File: src/rtl/hazard_fwd_unit.sv
// Forwarding, load-use and MDU scoreboard hazard unit for the 5-stage pipeline.
// Optional HAZARD_PERF_EN adds saturating stall_cycles / mdu_stall_cycles counters.
module hazard_fwd_unit #(
    parameter int unsigned REG_AW  = 5,
    parameter int unsigned MDU_LAT = 4
) (
    input  logic              clk,
    input  logic              rst_n,
    input  logic [REG_AW-1:0] id_rs,
    input  logic [REG_AW-1:0] id_rt,
    input  logic              id_rs_used,
    input  logic              id_rt_used,
    input  logic [REG_AW-1:0] id_rd,
    input  logic              id_regwrite,
    input  logic              id_is_mdu,
    input  logic [REG_AW-1:0] ex_rs,
    input  logic [REG_AW-1:0] ex_rt,
    input  logic [REG_AW-1:0] ex_rd,
    input  logic              ex_memread,
    input  logic              mdu_start,
    input  logic [REG_AW-1:0] mem_rd,
    input  logic              mem_regwrite,
    input  logic [REG_AW-1:0] wb_rd,
    input  logic              wb_regwrite,
    output logic [1:0]        fwd_a,
    output logic [1:0]        fwd_b,
    output logic              stall,
`ifdef HAZARD_PERF_EN
    output logic [31:0]       stall_cycles,
    output logic [31:0]       mdu_stall_cycles,
`endif
    output logic              mdu_busy,
    output logic              mdu_done
);

    localparam int unsigned CNT_W = 4;

    typedef enum logic [1:0] {
        S_IDLE = 2'd0,
        S_BUSY = 2'd1,
        S_DONE = 2'd2
    } state_t;

    state_t            state;
    logic [REG_AW-1:0] pend_rd;
    logic [CNT_W-1:0]  cnt;

    logic lu;
    logic md;
    logic haz_pend;
    logic haz_ex;

    // EX operand forwarding: the younger MEM result wins over WB
    always_comb begin
        fwd_a = 2'd0;
        fwd_b = 2'd0;
        if (mem_regwrite && (mem_rd != '0) && (mem_rd == ex_rs)) begin
            fwd_a = 2'd2;
        end else if (wb_regwrite && (wb_rd != '0) && (wb_rd == ex_rs)) begin
            fwd_a = 2'd1;
        end
        if (mem_regwrite && (mem_rd != '0) && (mem_rd == ex_rt)) begin
            fwd_b = 2'd2;
        end else if (wb_regwrite && (wb_rd != '0) && (wb_rd == ex_rt)) begin
            fwd_b = 2'd1;
        end
    end

    // Load-use and MDU scoreboard stall terms
    always_comb begin
        lu = ex_memread && (ex_rd != '0) &&
             ((id_rs_used && (id_rs == ex_rd)) || (id_rt_used && (id_rt == ex_rd)));

        haz_pend = (id_rs_used && (id_rs == pend_rd)) ||
                   (id_rt_used && (id_rt == pend_rd)) ||
                   (id_regwrite && (id_rd == pend_rd));

        haz_ex   = (id_rs_used && (id_rs == ex_rd)) ||
                   (id_rt_used && (id_rt == ex_rd)) ||
                   (id_regwrite && (id_rd == ex_rd));

        md = 1'b0;
        if ((state != S_IDLE) && (pend_rd != '0) && haz_pend) begin
            md = 1'b1;
        end
        if ((state == S_IDLE) && mdu_start && (ex_rd != '0) && haz_ex) begin
            md = 1'b1;
        end
        // Only one MDU op may be in flight
        if (id_is_mdu && ((state != S_IDLE) || mdu_start)) begin
            md = 1'b1;
        end

        stall = lu || md;
    end

    // Scoreboard FSM; a start while already busy is dropped without effect
    always_ff @(posedge clk or negedge rst_n) begin
        if (!rst_n) begin
            state   <= S_IDLE;
            pend_rd <= '0;
            cnt     <= '0;
        end else begin
            case (state)
                S_IDLE: begin
                    if (mdu_start) begin
                        state   <= S_BUSY;
                        pend_rd <= ex_rd;
                        cnt     <= CNT_W'(MDU_LAT - 1);
                    end
                end
                S_BUSY: begin
                    cnt <= cnt - CNT_W'(1);
                    if (cnt == CNT_W'(1)) begin
                        state <= S_DONE;
                    end
                end
                S_DONE: begin
                    state <= S_IDLE;
                end
                default: begin
                    state <= S_IDLE;
                end
            endcase
        end
    end

    assign mdu_busy = (state != S_IDLE);
    assign mdu_done = (state == S_DONE);

`ifdef HAZARD_PERF_EN
    // Saturating stall counters
    always_ff @(posedge clk or negedge rst_n) begin
        if (!rst_n) begin
            stall_cycles     <= '0;
            mdu_stall_cycles <= '0;
        end else begin
            if (stall && (stall_cycles != '1)) begin
                stall_cycles <= stall_cycles + 32'd1;
            end
            if (md && (mdu_stall_cycles != '1)) begin
                mdu_stall_cycles <= mdu_stall_cycles + 32'd1;
            end
        end
    end
`endif

endmodule
File: config.mk
export PLATFORM = ihp-sg13g2
export DESIGN_NAME = hazard_fwd_unit
export DESIGN_NICKNAME = d
export VERILOG_FILES = /design/src/rtl/hazard_fwd_unit.sv
export SDC_FILE = /design/constraint.sdc
export NUM_CORES = 1
export LEC_CHECK = 0
export ABC_AREA = 1
export BUFFER_PORTS_ARGS = -buffer_cell sg13g2_buf_4
export CORE_AREA = 24 24 92 95
export DETAILED_ROUTE_END_ITERATION = 16
export DIE_AREA = 0 0 116 119
export PLACE_DENSITY_LB_ADDON = 0.3
export SYNTH_ARGS = -nofsm -noshare
export SYNTH_HDL_FRONTEND = slang
export SYNTH_SLANG_ARGS = --single-unit
File: constraint.sdc
create_clock -name clk -period 0.9 [get_ports clk]
set_input_delay 0 -clock clk [delete_from_list [all_inputs] [get_ports clk]]
set_output_delay 0 -clock clk [all_outputs]
set_load 0.005 [all_outputs]
# After elaboration in Yosys (flattened, before gate mapping)
# Cells that the tools add are included.
[totals]
ff_bits = 11
latchBits = 0
ram_bits = 0
rom_bits = 0
inputBits = 50
output_inout_bits = 7
wordCells = 67
mem_count = 0
[op_classes]
add_sub_neg = 1
multipliers = 0
div_mod_pow = 0
magnitude_cmp = 0
eq_ne = 15
shift = 0
mux = 12
bitwise_logic = 0
n_reduce_logical = 36
[op_table]
columns = ["cell", "n"]
rows = [
  ["$eq 5x5->1", 10],
  ["$logic_and 1x1->1", 20],
  ["$reduce_bool 5->1", 4],
  ["$mux 2", 4],
  ["$pmux 4 s2", 1],
  ["$logic_or 1x1->1", 6],
  ["$reduce_and 2->1", 3],
  ["$mux 1", 5],
  ["$eq 4x1->1 const B", 1],
  ["$mux 4", 1],
  ["$ne 2x2->1 const B", 2],
  ["$pmux 2 s2", 1],
  ["$reduce_bool 2->1", 2],
  ["$sub 4x1->4 const B", 1],
  ["$eq 2x1->1 const B", 1],
  ["$eq 2x2->1 const B", 1],
  ["$logic_not 2->1", 1],
]

# Logic depth before layout (Yosys ltp)
[logic_depth]
depth_word = 9
ltp_mapped = 8
ltp_nobuf = 8

# Worst setup path after synthesis
# OpenSTA, ideal clock, no wires.
[synth_path]
kind = "reg-to-reg"
startpoint = "register state[0]"
endpoint = "register cnt[3]"
setup_time_ps = 117
t_arrival_ps = 639
required_time_ps = 783
setup_slack_ps = 144
path_stages_with_launch = 6
n_path_buf = 0
synth_period_minus_slack_ps = 756
cell_sequence = "dfrbpq_1 inv_1 nor2_1 inv_1 o21ai_1 a21o_1"
[synth_between]
elab_chain_len = 3
elab_cells_between_ends = 6
cone_classes = "eq/ne: 2; mux: 1; reduce/logical: 3"
[synth_rtl]
columns = ["element", "line", "source"]
rows = [
  ["start, declared", "44", "state_t state;"],
  ["start signal, assigned", "100", "state <= S_IDLE;"],
  ["start signal, assigned", "107", "state <= S_BUSY;"],
  ["start signal, assigned", "115", "state <= S_DONE;"],
  ["$eq 2x1->1 or $logic_not 2->1 (tied branches)", "104", "case (state)"],
  ["$reduce_bool 2->1 (no line) or $ne 2x2->1 (tied branches)", "--", ""],
  ["$reduce_and 2->1 (no line)", "--", ""],
  ["end signal, assigned", "109", "cnt <= CNT_W'(MDU_LAT - 1);"],
  ["end signal, assigned", "113", "cnt <= cnt - CNT_W'(1);"],
  ["end, declared", "46", "logic [CNT_W-1:0] cnt;"],
]
# Parallel ways exist; a longest one is shown, timed or not.
# A chain may end at the register's enable or synchronous reset.

# Worst setup path after layout
[layout_path]
startpoint = "register pend_rd[0]"
endpoint = "output port stall"
[layout_between]
elab_chain_len = 9
elab_cells_between_ends = 15
cone_classes = "eq/ne: 3; mux: 3; reduce/logical: 9"
[layout_rtl]
columns = ["element", "line", "source"]
rows = [
  ["start, declared", "45", "logic [REG_AW-1:0] pend_rd;"],
  ["start signal, assigned", "108", "pend_rd <= ex_rd;"],
  ["$eq 5x5->1 (on tied branches)", "74, 75", ""],
  ["$logic_and 1x1->1 (on tied branches)", "74, 75", ""],
  ["$logic_or 1x1->1", "74", "haz_pend = (id_rs_used && (id_rs == pend_rd)) ||"],
  ["$logic_or 1x1->1", "75", "(id_rt_used && (id_rt == pend_rd)) ||"],
  ["$logic_and 1x1->1 (*)", "83", "if ((state != S_IDLE) && (pend_rd != '0) && haz_pend) begin"],
  ["$mux 1 (*)", "83", ""],
  ["$mux 1 (*)", "86", "if ((state == S_IDLE) && mdu_start && (ex_rd != '0) && haz_ex) begin"],
  ["$mux 1 (*)", "90", "if (id_is_mdu && ((state != S_IDLE) || mdu_start)) begin"],
  ["$logic_or 1x1->1 (*)", "94", "stall = lu || md;"],
  ["end, declared", "27", "output logic stall,"],
]
# Mark *: on every way between the ends. The rest lies on a longest branch, timed or not.

==> impl_metrics.toml <==
[logic_synthesis]
syn_inst = 190
synth_area_leader_cell = "dfrbpq_1"
synth.most_common_cell = "nand2_1"
postSynthAreaPerCell_um2 = 11.59
synth.top_cell.area_share_pct = 24.46
synth_fp_nets = 240
synth_ff_type = "dfrbpq_1"
synth_common_cells = "nand2_1 (33), nor2_1 (29), inv_1 (22), xnor2_1 (19), xor2_1 (19)"
syn_area_um2 = 2203
ys_ff_latch = 11
synth_area_leaders = "dfrbpq_1 (24%), xnor2_1 (13%), xor2_1 (13%)"
synth_cell_types = 18
seq_area_frac_synth_pct = 24.46
ys_warn_count = 1

[finish]
multi_input_area_um2 = 1535
finalInstanceArea_um2 = 3150
fin_cells = 258
n_antenna_cell = 0
final_util_pct = 68.40
fillers = 246
final-seq-area_um2 = 547.9
drive_above_1_share_pct = 28.68
syn_to_final_growth_pct = 43.00
fin_nets = 309

[routing]
ant_nets = 0
drc_errors = 0
first_iter_violations = 125
wire_per_inst_um = 22.11
wl_metal4_um = 42
wl_metal2_um = 3362
vias_per_cell = 5.233
wl_metal3_um = 2299
drt-pass1-iter-count = 4
wirelength_um = 5704
vias = 1350

[clock_network]
cts_made_buffers = 3
root_buffer = "buf_2"
ctsHtreeMaxLevel = 1
cts_buffer_depth = 2
clock_sinks = 11
cts.clk_slew.worst_paths_ps = 60
insertion_delay_ps = 170
cts_tree = "done"

[power]
leakage_uw = 0.1117
power_density_nw_per_um2 = 761.6
total_power_uw = 2399
ir_worst_vdd_mv = 13.35

[timing]
hold_viol_final = 0
fin_ws_ps = -72.72
worst_clock_skew_ps = 2.794
worstMarginPinSlew_ps = 232.0
max_freq_mhz = 1028
max-slew-margin-rel_pct = 90.75
slew_violations = 0
rsz0062_at_grt = "true"
fin_crit_ps = 972.7
finalSetupViolCount = 1
drv_fanout = 0
finalCritPeriodShare_pct = 108.1

[place]
dp.cells = 250
hpwl_um = 5057
pre_cts_ws_ps = 28.39
dpl_cell_area_um2 = 3045
place_congestion = 0.5421
io_buffers = 56

[floorplan]
die_area_um2 = 13800
chipHeight_um = 119
die_width_um = 116
num_rows = 18
start_util_pct = 47.83
taps = 0
coreArea_um2 = 4605
pin_count = 57

[setup_path]
cp.required_ps = 900
startpoint_type = "register"
crit_fanout = 3
cp_data_arrival_time_ps = 970
crit_path_end_kind = "output port"
path_class = "reg -> out"

[global_route]
overflow = 0
grt_max_degree = 9
grt_pass1_wl_um = 8870
grt_antenna_before_repair = 0
grt_pass1_vias = 1415
grt_use_total_pct = 5.645

[min_path]
hp-class = "in -> reg"

[run]
cap_violations = 0

[outcome]
status = "finished, violations left"
violations = "negative setup slack"
==> area by class of cell <==
type	instances	share of cell area, %
clock buffer	3	0.8641
clock inverter	1	0.1728
inverter	22	4.032
multi-input combinational	156	48.73
sequential	11	17.40
timing repair buffer	65	28.80
==> critical path: stages, from the launching register on <==
cell	delay, ps
dfrbpq_2	210
buf_8	80
xnor2_1	80
nand2_1	70
nor2_1	60
nand2_1	60
nand3_1	60
nand2_1	50
nand2_1	40
buf_4	90
==> path summary, 6_finish.rpt <==
check	from	endpoint	slack (ps)	cells after the start
worst max-delay path	pend_rd[0]	stall	-70	9
worst min-delay path	ex_rd[3]	pend_rd[3]	20	3
worst max register to register	state[1]	pend_rd[4]	20	5
max in group asynchronous	rst_n	cnt[2]	640	2
worst min register to register	cnt[0]	state[1]	330	2
min in group asynchronous	rst_n	pend_rd[4]	30	1
==> flip-flops by register name, summed over array words and instances, names as in the netlist <==
register,flops
pend_rd,5
cnt,4
state,2
==> placed cells by master (no fill, tap or decap), drive strengths merged, types with 4 or more instances in the layout <==
cell    count
inv        23
nor2b       4
dfrbpq     11
xnor2      19
nor3       11
nand3      12
nor2       29
xor2       19
buf        68
o21ai      10
a21oi       9
nand2      33
==> report_power, final <==
part	switching [uW]	internal, uW
sequential	132	976
clock	97.8	69.8
combinational	553	571
==> through the flow <==
step                      hold slack (ps)  setup TNS [ps]
after global routing                21.68          -263.6
after global placement              191.6               0
final                               24.09          -72.72
after floorplan                     85.30               0
after CTS                           22.91          -43.28
after detailed placement            198.3               0
==> cells by family after synthesis <==
| group | after synthesis | synth area share, % |
|---|---|---|
| compound gates | 21 | 8.979 |
| buf+inv | 23 | 5.848 |
| flops | 11 | 24.46 |
| xor+xnor | 38 | 25.04 |
| simple gates | 97 | 35.67 |
==> repair_timing <==
item,4_1_cts,5_1_grt
setup endpoints to repair,2,6
hold endpoints to repair,0,0
gates resized for setup,9,1
hold buffers,0,0
pin swaps,8,6
setup buffers,3,1
==> metal layers <==
layer	GRT usage (%)	part of all wire, %
Metal4	0	0.74
Metal2	15.00	59
Metal5	0	0
Metal3	8.467	40
No activity file was read; power rests on OpenSTA's default activity.
